<file path="src/rtl/regfile_dump_ctrl.sv">
// regfile_dump_ctrl: on-chip register-file dump engine.
// When triggered by a start pulse, or by the PC arriving at HALT_PC, it
// halts the CPU. It then walks the CPU debug read port over x0..x[NREGS-1].
// The output is one header word (the trigger PC) followed by every register
// value, sent on a valid/ready stream to a downstream formatter.
module regfile_dump_ctrl #(
  parameter int              NREGS   = 32,
  parameter int              SELW    = 5,
  parameter int              DW      = 32,
  parameter logic [DW-1:0]   HALT_PC = 32'h0000_0048
) (
  input  logic            clk,
  input  logic            rst,
  input  logic            start,
  input  logic [DW-1:0]   pc_in,
  output logic [SELW-1:0] reg_sel,
  input  logic [DW-1:0]   reg_data,
  output logic            cpu_halt,
  output logic            out_valid,
  input  logic            out_ready,
  output logic [DW-1:0]   out_data,
  output logic            out_last,
  output logic            busy,
  output logic            done
);

  typedef enum logic [2:0] {
    S_IDLE,
    S_HDR,
    S_SEL,
    S_XFER,
    S_DONE
  } state_e;

  localparam logic [SELW-1:0] LAST_IDX = SELW'(NREGS - 1);

  state_e          state_q, state_d;
  logic [SELW-1:0] idx_q,   idx_d;
  logic [DW-1:0]   data_q,  data_d;
  logic            armed_q, armed_d;

  logic pc_at_halt;
  logic trigger;

  assign pc_at_halt = (pc_in == HALT_PC);
  // A start pulse and a PC match in the same cycle still give one trigger.
  assign trigger    = start | (armed_q & pc_at_halt);

  // Next-state logic for the dump sequencer and the auto-trigger arm flag.
  always_comb begin
    // NOTE: every signal gets its hold value first, so no path through the case can infer a latch.
    state_d = state_q;
    idx_d   = idx_q;
    data_d  = data_q;

    unique case (state_q)
      S_IDLE: begin
        if (trigger) begin
          state_d = S_HDR;
          data_d  = pc_in;
          idx_d   = '0;
        end
      end
      S_HDR: begin
        if (out_ready) state_d = S_SEL;
      end
      S_SEL: begin
        // x0 is hardwired to zero, so do not trust the read port for it.
        data_d  = (idx_q == '0) ? '0 : reg_data;
        state_d = S_XFER;
      end
      S_XFER: begin
        if (out_ready) begin
          if (idx_q == LAST_IDX) begin
            state_d = S_DONE;
          end else begin
            idx_d   = idx_q + 1'b1;
            state_d = S_SEL;
          end
        end
      end
      S_DONE: begin
        state_d = S_IDLE;
        idx_d   = '0;
      end
      default: state_d = S_IDLE;
    endcase

    // Re-arm whenever the PC leaves HALT_PC. Disarm at the end of a dump,
    // so that each arrival at HALT_PC gives only one auto-dump.
    if (!pc_at_halt)            armed_d = 1'b1;
    else if (state_q == S_DONE) armed_d = 1'b0;
    else                        armed_d = armed_q;
  end

  // State register with synchronous active-high reset.
  always_ff @(posedge clk) begin
    // NOTE: sequential state uses non-blocking assignments, so every register samples pre-edge values.
    if (rst) begin
      state_q <= S_IDLE;
      idx_q   <= '0;
      data_q  <= '0;
      armed_q <= 1'b1;
    end else begin
      state_q <= state_d;
      idx_q   <= idx_d;
      data_q  <= data_d;
      armed_q <= armed_d;
    end
  end

  // Outputs are decoded from the registered state only.
  always_comb begin
    reg_sel   = idx_q;
    out_data  = data_q;
    out_valid = (state_q == S_HDR) || (state_q == S_XFER);
    out_last  = (state_q == S_XFER) && (idx_q == LAST_IDX);
    busy      = (state_q != S_IDLE);
    cpu_halt  = (state_q != S_IDLE);
    done      = (state_q == S_DONE);
  end

endmodule

</file>
<file path="config.mk">
export PLATFORM = asap7
export DESIGN_NAME = regfile_dump_ctrl
export DESIGN_NICKNAME = d
export VERILOG_FILES = /design/src/rtl/regfile_dump_ctrl.sv
export SDC_FILE = /design/constraint.sdc
export NUM_CORES = 1
export LEC_CHECK = 0
export ABC_AREA = 1
export BUFFER_PORTS_ARGS = -buffer_cell BUFx2_ASAP7_75t_R
export CORE_ASPECT_RATIO = 0.5
export CORE_UTILIZATION = 35
export CORNER = BC
export CTS_CLUSTER_DIAMETER = 8
export CTS_CLUSTER_SIZE = 30
export DETAILED_ROUTE_END_ITERATION = 8
export GPL_TIMING_DRIVEN = 0
export HOLD_SLACK_MARGIN = 6.0
export RECOVER_POWER = 50
export SYNTH_ARGS = -nofsm -noshare
export SYNTH_HDL_FRONTEND = slang
export SYNTH_SLANG_ARGS = --single-unit
</file>
<file path="constraint.sdc">
# times in ps, capacitances in fF
create_clock -name clk -period 190 [get_ports clk]
set_input_delay 38 -clock clk [delete_from_list [all_inputs] [get_ports clk]]
set_output_delay 38 -clock clk [all_outputs]
set_load 5 [all_outputs]
</file>
==> metrics.txt, run 1 <==
number of detailed-routing iterations run before antenna repair 2; DRC violation total after the first TritonRoute iteration 47; Worst Setup End Kind primary output; placed cell areas about 58 µm²; startpoint type of the worst setup path flip-flop; Boundary Pins 110; vias in the first global route between 3,000 and 4,000; total negative slack -64.8 ps; final worst path period share 106%; portion of synthesized cell area occupied by the leading cell type 24.5%; worst vdd ir 0.00680 V; peak clock frequency supported by timing approximately 5000 MHz; Worst Path Required between 150 and 200 ps; area of the multi-input gates 30.9 µm²; number of warning messages in the yosys log 1; ratio of cells with drive above 1 in the final layout a little under half; result of the run finished with violations; Filler cells just under 800; antenna cells 0; worst-case register-to-register setup slack -4 ps; data arrival time of the critical path ~160 ps; area of the die 193 µm²; relative slew slack between 70% and 80%; clock transition at the registers of the reported paths about 18 ps; net count reported at finish between 600 and 700; Final Hold Violating Endpoints 0; floorplan core area 135 µm²; average wire length per cell after detail routing 1.79 µm; dominant cells by area after synthesis DFFHQNx1_ASAP7_75t_R, OAI21x1_ASAP7_75t_R, NOR2x2_ASAP7_75t_R; R2R Path Start state_q[0]$_SDFFE_PP0P_; hold path start rst; pin count of the biggest net entering global routing 12; netlist area before placement 48.7 µm²; clock insertion delay at the later pin of the skew report 42 ps; wire length of the first global-routing pass 1.65 mm; worst hold slack 17.5 ps; FF+latch area 12.0 µm²; wire length reported by the detailed router ~1.1 mm; Final Critical Period ~200 ps; RD Place Congestion approximately 0.57; number of sinks on the clock net 41; detailed-route via count between 3,000 and 4,000; cell area power density about 24,000 nW/µm²; Yosys top cell by area DFFHQNx1_ASAP7_75t_R; Crit Reg-Reg Endpoint out_data[4]$_SDFFE_PP0P_; endpoint of the worst hold path reg_sel[3]$_SDFFE_PP0P_; setup violators final 22; Routed Antenna Nets 0; unrepaired setup endpoints after global routing true; number of instances in the synthesized netlist between 400 and 500; critical-path maximum fanout 2; count of cells along the worst hold path 3; number of library cell types mapped by synthesis 27; worst r2r path cells 11; height of the die 10.3 µm; CTS tree done; HPWL after detailed placement around 860 µm; Tightest Pin Transition 84.7 ps; maximum clock skew at final layout 2.27 ps; net count of the mapped netlist between 400 and 500; DRC violation count after routing 0; TritonCTS Buffers 5; Final Slew Violations 0; Final Cell Area approximately 63 µm²; Avg Inst Size Synth approximately 0.12 µm²; global routing usage summed across all routing layers a little under 7%; post-synthesis register bit count between 40 and 50; vias per cell just over 6; sequential fraction of the synthesis area between 20 and 25%; type of the worst setup path flip-flop to primary output; overflow left after global routing 0; buffer cell driving the clock tree root BUFx4_ASAP7_75t_R; growth of design area from synthesis to finish 30.0%; violated checks setup timing; final critical-path setup slack -12.3 ps; Design Power 1490 µW; Max Root-Sink Buffers 2; worst min path class primary input to flip-flop; Leak roughly 0.042 µW; width of the chip about 19 µm; Site Rows 30; initial core utilization between 30% and 40%; port buffer count roughly 110; maximum level of the CTS H-tree 2; max-cap check violation count 0
## synthesized netlist by cell type, drive strengths merged
cell,number
OR2,1
NAND2,56
XOR2,2
BUF,22
AND2,37
OA21,1
OR5,1
DFFHQN,41
OAI21,43
AND5,1
NOR2,66
AND4,4
OAI22,32
INV,79
AND3,9
NOR3,1
AOI21,6
AO21,1
OA211,1
## per-layer routing
metal / track usage (%) / routed length (µm) / part of all wire [%] / vias up
M7: 0 / 0 / 0 / -
M6: 0 / 0 / 0 / 0
M5: 4.11 / 102 / 9.5 / 0
M4: 1.85 / 48 / 4.5 / 101
M3: 12.0 / 468 / 43 / 161
M2: 15.3 / 457 / 42 / 1856
M1: - / - / - / 1528
## cell usage in the layout, fill, tap and decap left out, types with 7 or more instances in the layout
cell type	synthesis	routed
AND2x2_ASAP7_75t_R	15	12
AND2x4_ASAP7_75t_R	22	25
AND3x1_ASAP7_75t_R	9	8
BUFx12f_ASAP7_75t_R	5	11
BUFx2_ASAP7_75t_R	12	106
BUFx3_ASAP7_75t_R	2	26
BUFx4_ASAP7_75t_R	2	7
BUFx6f_ASAP7_75t_R	1	9
DFFHQNx1_ASAP7_75t_R	41	37
INVx1_ASAP7_75t_R	76	75
NAND2x1_ASAP7_75t_R	46	45
NAND2x2_ASAP7_75t_R	10	11
NOR2x1_ASAP7_75t_R	32	32
NOR2x2_ASAP7_75t_R	34	34
OAI21x1_ASAP7_75t_R	43	43
OAI22x1_ASAP7_75t_R	32	32
## final cells by class
type / count / share of cell area, %
Buffer: 22 / 5.45
Clock buffer: 7 / 1.10
Inverter: 79 / 5.57
Multi-Input combinational cell: 262 / 48.8
Sequential cell: 41 / 19.0
Tap cell: 60 / 2.76
Timing Repair Buffer: 132 / 17.3
## repair_timing
action | in CTS | in global routing
pin swaps | 6 | 33
endpoints found under the hold margin | 3 | 0
gates cloned | 2 | 3
setup buffers | 15 | 3
resized for setup | 31 | 30
setup endpoints to repair | 36 | 41
hold buffers | 1 | 0
## sequential cells by signal, summed over array words and instances, names as in the netlist
name / flops
armed_q: 1
out_data: 32
reg_sel: 5
state_q: 3
## where the power goes
group          total, µW  internal, µW  switching (µW)  leakage [µW]
Clock                191          82.8             108      0.000511
Combinational        868           397             471        0.0345
Sequential           435           402            33.3       0.00672
## cells by family (layout without fill, tap and decap cells)
family,after synthesis,count (layout),share of synthesized area (%)
and+or+nand+nor,176,176,40.1
buffers and inverters,101,240,12.7
AOI/OAI and AO/OA,84,84,21.9
DFF,41,41,24.5
xor gates and xnor gates,2,2,0.658
## critical path, stage by stage (launching register included)
cell                  delay (ps)
DFFHQNx2_ASAP7_75t_R          47
NOR2x2_ASAP7_75t_R            12
AND3x4_ASAP7_75t_R            23
NAND2x2_ASAP7_75t_R           10
NOR2x1_ASAP7_75t_R            10
BUFx3_ASAP7_75t_R             18
## worst max path at each step
stage	start	endpoint	slack [ps]	cells after the start
5_1_grt	reg_sel[1]$_SDFFE_PP0P_	out_last	-18	5
6_report	reg_sel[1]$_SDFFE_PP0P_	out_last	-12	5
3_5_place_dp	pc_in[20]	out_data[16]$_SDFFE_PP0P_	-17	11
4_1_cts	reg_sel[0]$_SDFFE_PP0P_	out_last	-13	5
3_3_place_gp	pc_in[20]	out_data[19]$_SDFFE_PP0P_	-16	11
2_1_floorplan	state_q[0]$_SDFFE_PP0P_	out_data[10]$_SDFFE_PP0P_	-3	9
## through the flow
stage                     worst slack, ps  instances  utilization [%]
after floorplan                     -2.61        404                -
after global placement              -15.8        572             43.3
after detailed placement            -16.5        572             43.3
after CTS                           -13.5        597             45.5
after global routing                -18.4        603             47.0
final                               -12.3        603             47.0
Power figures use the tool's default switching activity.
==> run 2: changes to the inputs <==
Settings changed: BUFFER_PORTS_ARGS -buffer_cell BUFx2_ASAP7_75t_R to not set, CTS_CLUSTER_SIZE 30 to 40, DONT_BUFFER_PORTS set to 1.
==> metrics.txt, run 2 (same netlist as run 1, synthesis figures left out) <==
violated checks setup timing (unchanged); wire length of the first global-routing pass 1.58 mm (was 1.65 mm); total placed cells including tap cells 464 (was 572); floorplan core area 135 µm² (unchanged); DRC violation count after routing 0 (unchanged); CTS tree done (unchanged); Worst Path Required 152 ps (about the same); placed cell areas 50.5 µm² (was 58.4 µm²); Boundary Pins 110 (unchanged); hold path start out_ready (was rst); launch point of the critical path reg_sel[3]$_SDFFE_PP0P_ (was reg_sel[1]$_SDFFE_PP0P_); commonest cells after routing, fill and taps aside INVx1_ASAP7_75t_R, NAND2x1_ASAP7_75t_R, OAI21x1_ASAP7_75t_R, DFFHQNx1_ASAP7_75t_R, NOR2x2_ASAP7_75t_R (was BUFx2_ASAP7_75t_R, INVx1_ASAP7_75t_R, NAND2x1_ASAP7_75t_R, OAI21x1_ASAP7_75t_R, DFFHQNx1_ASAP7_75t_R); Setup WS pre-CTS -16.1 ps (was -16.5 ps); data arrival time of the critical path 161 ps (was 164 ps); buffer cell driving the clock tree root BUFx4_ASAP7_75t_R (unchanged); cell area power density 25,100 nW/µm² (was 23,600 nW/µm²); number of sinks on the clock net 41 (unchanged); number of detailed-routing iterations run before antenna repair 4 (was 2); overflow left after global routing 0 (unchanged); number of flip-flops in the largest register 32 (unchanged); clock transition at the registers of the reported paths 19 ps (was 18 ps); worst vdd ir 0.00643 V (was 0.00680 V); setup violators final 20 (was 22); worst r2r path cells 10 (was 11); Worst Setup End Kind primary output (unchanged); peak clock frequency supported by timing 5020 MHz (was 4940 MHz); type of the worst setup path flip-flop to primary output (unchanged); Final Critical Period 199 ps (was 202 ps); pin count of the biggest net entering global routing 13 (was 12); Final Cell Area 54.2 µm² (was 63.4 µm²); vias per cell 6.51 (was 6.05); net count reported at finish 502 (was 611); Site Rows 30 (unchanged); Design Power 1360 µW (was 1490 µW); worst min path class primary input to flip-flop (unchanged); average wire length per cell after detail routing 2.03 µm (was 1.79 µm); Routed Antenna Nets 0 (unchanged); height of the die 10.3 µm (unchanged); ratio of cells with drive above 1 in the final layout 34.9% (was 47.5%); vias in the first global route 3,238 (was 3,694); critical-path maximum fanout 4 (was 2); width of the chip 18.7 µm (unchanged); detailed-route via count 3,220 (was 3,646); leading cell type in the layout, fill and taps excluded INVx1_ASAP7_75t_R (was BUFx2_ASAP7_75t_R); startpoint type of the worst setup path flip-flop (unchanged); max-cap check violation count 0 (unchanged); Crit Reg-Reg Endpoint out_data[22]$_SDFFE_PP0P_ (was out_data[4]$_SDFFE_PP0P_); Leak 0.0349 µW (was 0.0418 µW); worst-case register-to-register setup slack -5 ps (was -4 ps); Tightest Pin Transition 84.7 ps (about the same); initial core utilization 36.2% (unchanged); clock insertion delay at the later pin of the skew report 43 ps (was 42 ps); growth of design area from synthesis to finish 11.1% (was 30.0%); R2R Path Start state_q[0]$_SDFFE_PP0P_ (unchanged); DRC violation total after the first TritonRoute iteration 32 (was 47); endpoint of the worst hold path state_q[0]$_SDFFE_PP0P_ (was reg_sel[3]$_SDFFE_PP0P_); count of cells along the worst hold path 3 (unchanged); final worst path period share 105% (was 106%); Filler cells 744 (was 783); Final Slew Violations 0 (unchanged); post-layout instance count excluding filler cells 495 (was 603); unrepaired setup endpoints after global routing true (unchanged); TritonCTS Buffers 5 (unchanged); Max Root-Sink Buffers 2 (unchanged); antenna cells 0 (unchanged); RD Place Congestion 0.553 (was 0.572); result of the run finished with violations (unchanged); final critical-path setup slack -9.11 ps (was -12.3 ps); maximum clock skew at final layout 2.57 ps (was 2.27 ps); Final Hold Violating Endpoints 0 (unchanged); wire length reported by the detailed router 1.01 mm (was 1.08 mm); global routing usage summed across all routing layers 6.52% (was 6.74%); HPWL after detailed placement 821 µm (was 860 µm); area of the die 193 µm² (unchanged); relative slew slack 73.5% (about the same); maximum level of the CTS H-tree 2 (unchanged); port buffer count 0 (was 108)
==> run 2: cell types whose count changed in the layout (fill, tap and decap cells not counted) <==
cell                 change
AND3x4_ASAP7_75t_R       -1
NAND2x1_ASAP7_75t_R      +1
INVx1_ASAP7_75t_R        -1
NAND2x2_ASAP7_75t_R      -1
BUFx6f_ASAP7_75t_R       -4
BUFx12f_ASAP7_75t_R      -4
AND3x2_ASAP7_75t_R       +1
BUFx3_ASAP7_75t_R        -6
BUFx2_ASAP7_75t_R       -94
AND2x2_ASAP7_75t_R       +3
AND2x4_ASAP7_75t_R       -3
NOR2x1_ASAP7_75t_R       -2
INVx2_ASAP7_75t_R        +1
NOR2x2_ASAP7_75t_R       +2
==> run 2: how the worst max path moves through the flow <==
stage	endpoint	cells past startpoint
after floorplan	out_data[10]$_SDFFE_PP0P_	9
after CTS	out_last	4
after global routing	out_last	4
after detailed placement	out_data[22]$_SDFFE_PP0P_	9
final	out_last	4
after global placement	out_data[10]$_SDFFE_PP0P_	9
==> run 2: critical path, cell delays in order, from the launching register on <==
cell                  delay, ps
DFFHQNx1_ASAP7_75t_R         42
INVx2_ASAP7_75t_R            19
AND3x1_ASAP7_75t_R           25
NAND2x1_ASAP7_75t_R          13
NOR2x2_ASAP7_75t_R           18
==> run 2: area by class of cell <==
class / count / area (µm²) / share of cell area [%]
inverters: 79 / 3.54 / 6.54
repair buffers: 25 / 3.13 / 5.79
well taps: 60 / 1.75 / 3.23
multi-input cells: 262 / 30.7 / 56.7
flip-flops and latches: 41 / 12.0 / 22.2
clock buffers: 8 / 0.773 / 1.43
plain buffers: 20 / 2.23 / 4.12
==> run 2: report_power, final <==
part	total [µW]	switching, µW	internal (µW)	leakage (µW)
sequential	439	36.5	402	0.00672
clock	197	108	89.3	0.000554
combinational	722	425	297	0.0276
total	1360	569	788	0.0349
==> run 2: per-stage QoR <==
stage                     TNS [ps]  util (%)  hold WS (ps)
after floorplan              -52.2         -          46.9
after global placement        -451      37.5          47.9
after detailed placement      -452      37.5          47.8
after CTS                     -210      39.8          7.14
after global routing          -289      40.2          7.27
final                        -62.8      40.2          7.97
==> run 2: what timing repair did <==
action,CTS,global route
pin swaps,10,18
hold endpoints to repair,2,0
cloned,2,0
endpoints found under the setup margin,36,41
hold buffers,1,0
setup buffers,18,4
resized for setup,14,7
==> run 2: per-layer routing <==
layer / vias to the layer above / track usage [%] / wire length, µm
M3: 166 / 11.5 / 430
M2: 1646 / 13.9 / 397
M7: - / 0 / 0
M6: 0 / 0 / 0
M4: 98 / 2.55 / 69
M5: 0 / 4.35 / 108
M1: 1310 / - / -
==> run 3: changes to the inputs <==
Settings changed: ABC_AREA 1 to not set, CTS_CLUSTER_SIZE 40 to 25.
==> metrics.txt, run 3 <==
Avg Inst Size Synth 0.131 µm² (was 0.121 µm²); startpoint type of the worst setup path flip-flop (unchanged); critical-path maximum fanout 4 (unchanged); average wire length per cell after detail routing 2.63 µm (was 2.03 µm); Final Critical Period 193 ps (was 199 ps); type of the worst setup path flip-flop to primary output (unchanged); TritonCTS Buffers 5 (unchanged); number of library cell types mapped by synthesis 27 (unchanged); vias per cell 8.08 (was 6.51); growth of design area from synthesis to finish 15.4% (was 11.1%); post-layout instance count excluding filler cells 344 (was 495); Max Root-Sink Buffers 2 (unchanged); buffer cell driving the clock tree root BUFx4_ASAP7_75t_R (unchanged); number of instances in the synthesized netlist 271 (was 404); placed cell areas 37.7 µm² (was 50.5 µm²); DRC violation count after routing 0 (unchanged); post-synthesis register bit count 41 (unchanged); total negative slack -6.69 ps (was -62.8 ps); detailed-route via count 2,779 (was 3,220); net count reported at finish 359 (was 502); DRC violation total after the first TritonRoute iteration 117 (was 32); Worst Setup End Kind primary output (unchanged); sequential fraction of the synthesis area 33.6% (was 24.5%); number of sinks on the clock net 41 (unchanged); Final Hold Violating Endpoints 0 (unchanged); ratio of cells with drive above 1 in the final layout 25.3% (was 34.9%); Setup WS pre-CTS -37.2 ps (was -16.1 ps); leading cell type in the layout, fill and taps excluded INVx1_ASAP7_75t_R (unchanged); Routed Antenna Nets 0 (unchanged); final worst path period share 102% (was 105%); pin count of the biggest net entering global routing 14 (was 13); wire length of the first global-routing pass 1.36 mm (was 1.58 mm); worst vdd ir 0.00559 V (was 0.00643 V); data arrival time of the critical path 155 ps (was 161 ps); Worst Path Required 152 ps (about the same); number of detailed-routing iterations run before antenna repair 4 (unchanged); Leak 0.0213 µW (was 0.0349 µW); Boundary Pins 110 (unchanged); net count of the mapped netlist 339 (was 472); final critical-path setup slack -3.49 ps (was -9.11 ps); top-count cell post-synth INVx1_ASAP7_75t_R (unchanged); Final Slew Violations 0 (unchanged); max-cap check violation count 0 (unchanged); HPWL after detailed placement 681 µm (was 821 µm); commonest cells after routing, fill and taps aside INVx1_ASAP7_75t_R, DFFHQNx1_ASAP7_75t_R, AOI221x1_ASAP7_75t_R, AO221x1_ASAP7_75t_R, BUFx3_ASAP7_75t_R (was INVx1_ASAP7_75t_R, NAND2x1_ASAP7_75t_R, OAI21x1_ASAP7_75t_R, DFFHQNx1_ASAP7_75t_R, NOR2x2_ASAP7_75t_R); clock transition at the registers of the reported paths 23 ps (was 19 ps); total placed cells including tap cells 323 (was 464); top post-synthesis cells by count INVx1_ASAP7_75t_R, DFFHQNx1_ASAP7_75t_R, AOI221x1_ASAP7_75t_R (was INVx1_ASAP7_75t_R, NAND2x1_ASAP7_75t_R, OAI21x1_ASAP7_75t_R); overflow left after global routing 0 (unchanged); Synth async-reset ratio 0% (unchanged); antenna cells 0 (unchanged); worst min path class primary input to flip-flop (unchanged); portion of synthesized cell area occupied by the leading cell type 33.6% (was 24.5%); number of flip-flops in the largest register 32 (unchanged); worst-case register-to-register setup slack -0.7 ps (was -5 ps); CTS Hold Bufs 0 (was 1); global routing usage summed across all routing layers 7.21% (was 6.52%); floorplan core area 99.7 µm² (was 135 µm²); RD Place Congestion 0.555 (was 0.553); cell area power density 25,700 nW/µm² (was 25,100 nW/µm²); width of the chip 16.3 µm (was 18.7 µm); Final Cell Area 41.1 µm² (was 54.2 µm²); dominant cells by area after synthesis DFFHQNx1_ASAP7_75t_R, AOI221x1_ASAP7_75t_R, AO221x1_ASAP7_75t_R (was DFFHQNx1_ASAP7_75t_R, OAI21x1_ASAP7_75t_R, NOR2x2_ASAP7_75t_R); netlist area before placement 35.6 µm² (was 48.7 µm²); result of the run finished with violations (unchanged); initial core utilization 35.7% (was 36.2%); maximum clock skew at final layout 3.96 ps (was 2.57 ps); Yosys top cell by area DFFHQNx1_ASAP7_75t_R (unchanged); relative slew slack 84.5% (was 73.5%); peak clock frequency supported by timing 5170 MHz (was 5020 MHz); worst hold slack 9.22 ps (was 7.97 ps); violated checks setup timing (unchanged); height of the die 9.13 µm (was 10.3 µm); top_reg_cell synth DFFHQNx1_ASAP7_75t_R (unchanged); clock insertion delay at the later pin of the skew report 45 ps (was 43 ps); maximum level of the CTS H-tree 2 (unchanged); port buffer count 0 (unchanged); Site Rows 26 (was 30); CTS tree done (unchanged); area of the die 149 µm² (was 193 µm²); number of warning messages in the yosys log 1 (unchanged); setup violators final 5 (was 20); unrepaired setup endpoints after global routing true (unchanged); Tightest Pin Transition 49.7 ps (was 84.7 ps); wire length reported by the detailed router 905 µm (was 1.01 mm); vias in the first global route 2,697 (was 3,238)
run 3: cell types whose count changed after synthesis, sizes merged, moves of 4 or more:
cell	delta
AND2	-34
AND3	-7
AO21	+4
AO221	+33
AOI21	-4
AOI221	+33
NAND2	-53
NOR2	-60
OAI21	-40
OAI22	-29
OR4	+7
OR5	+6
run 3: worst paths after layout:
path | start | to | depth (start not counted)
max | reg_sel[2]$_SDFFE_PP0P_ | out_last | 2
min | rst | reg_sel[0]$_SDFFE_PP0P_ | 3
max reg2reg | reg_sel[2]$_SDFFE_PP0P_ | out_data[13]$_SDFFE_PP0P_ | 7
min reg2reg | out_data[16]$_SDFFE_PP0P_ | out_data[16]$_SDFFE_PP0P_ | 1
run 3: logic make-up after synthesis:
group,count (synthesis),synth area share [%]
compound gates,85,39.0
flops,41,33.6
buf+inv,105,16.3
simple gates,40,11.1
run 3: metrics by stage:
| stage | total power (µW) | utilization, % |
|---|---|---|
| floorplan | 702 | - |
| global placement | 728 | 37.8 |
| detailed placement | 731 | 37.8 |
| CTS | 1060 | 40.9 |
| global route | 1080 | 41.2 |
| finish | 1060 | 41.2 |
run 3: cell type report:
cell class,instances,area (µm²)
fillers,495,58.6
multi-input cells,125,18.5
flip-flops and latches,41,12.0
inverters,80,3.57
plain buffers,25,2.93
well taps,52,1.52
clock buffers,8,1.41
repair buffers,13,1.14
run 3: metal layers:
layer  GRT usage, %  routed length, µm  vias to the layer above
M7                0                  0                        -
M6                0                  0                        0
M5             6.04                126                        0
M4             3.05                 84                      114
M3             12.0                371                      248
M2             14.9                323                     1392
M1                -                  -                     1025
run 3: repair_timing:
item	4_1_cts	5_1_grt
endpoints found under the setup margin	39	36
gates resized for setup	18	8
pin swaps	5	6
setup buffers	12	1
run 3: where the power goes:
part / internal, µW / total, µW / switching [µW]
clock network: 204 / 324 / 120
registers: 382 / 409 / 27.1
logic: 115 / 323 / 208
run 3: worst max-delay path, stage by stage, from the launching register on:
cell                  delay (ps)
DFFHQNx2_ASAP7_75t_R          49
OR5x2_ASAP7_75t_R             46
NOR2x2_ASAP7_75t_R            16
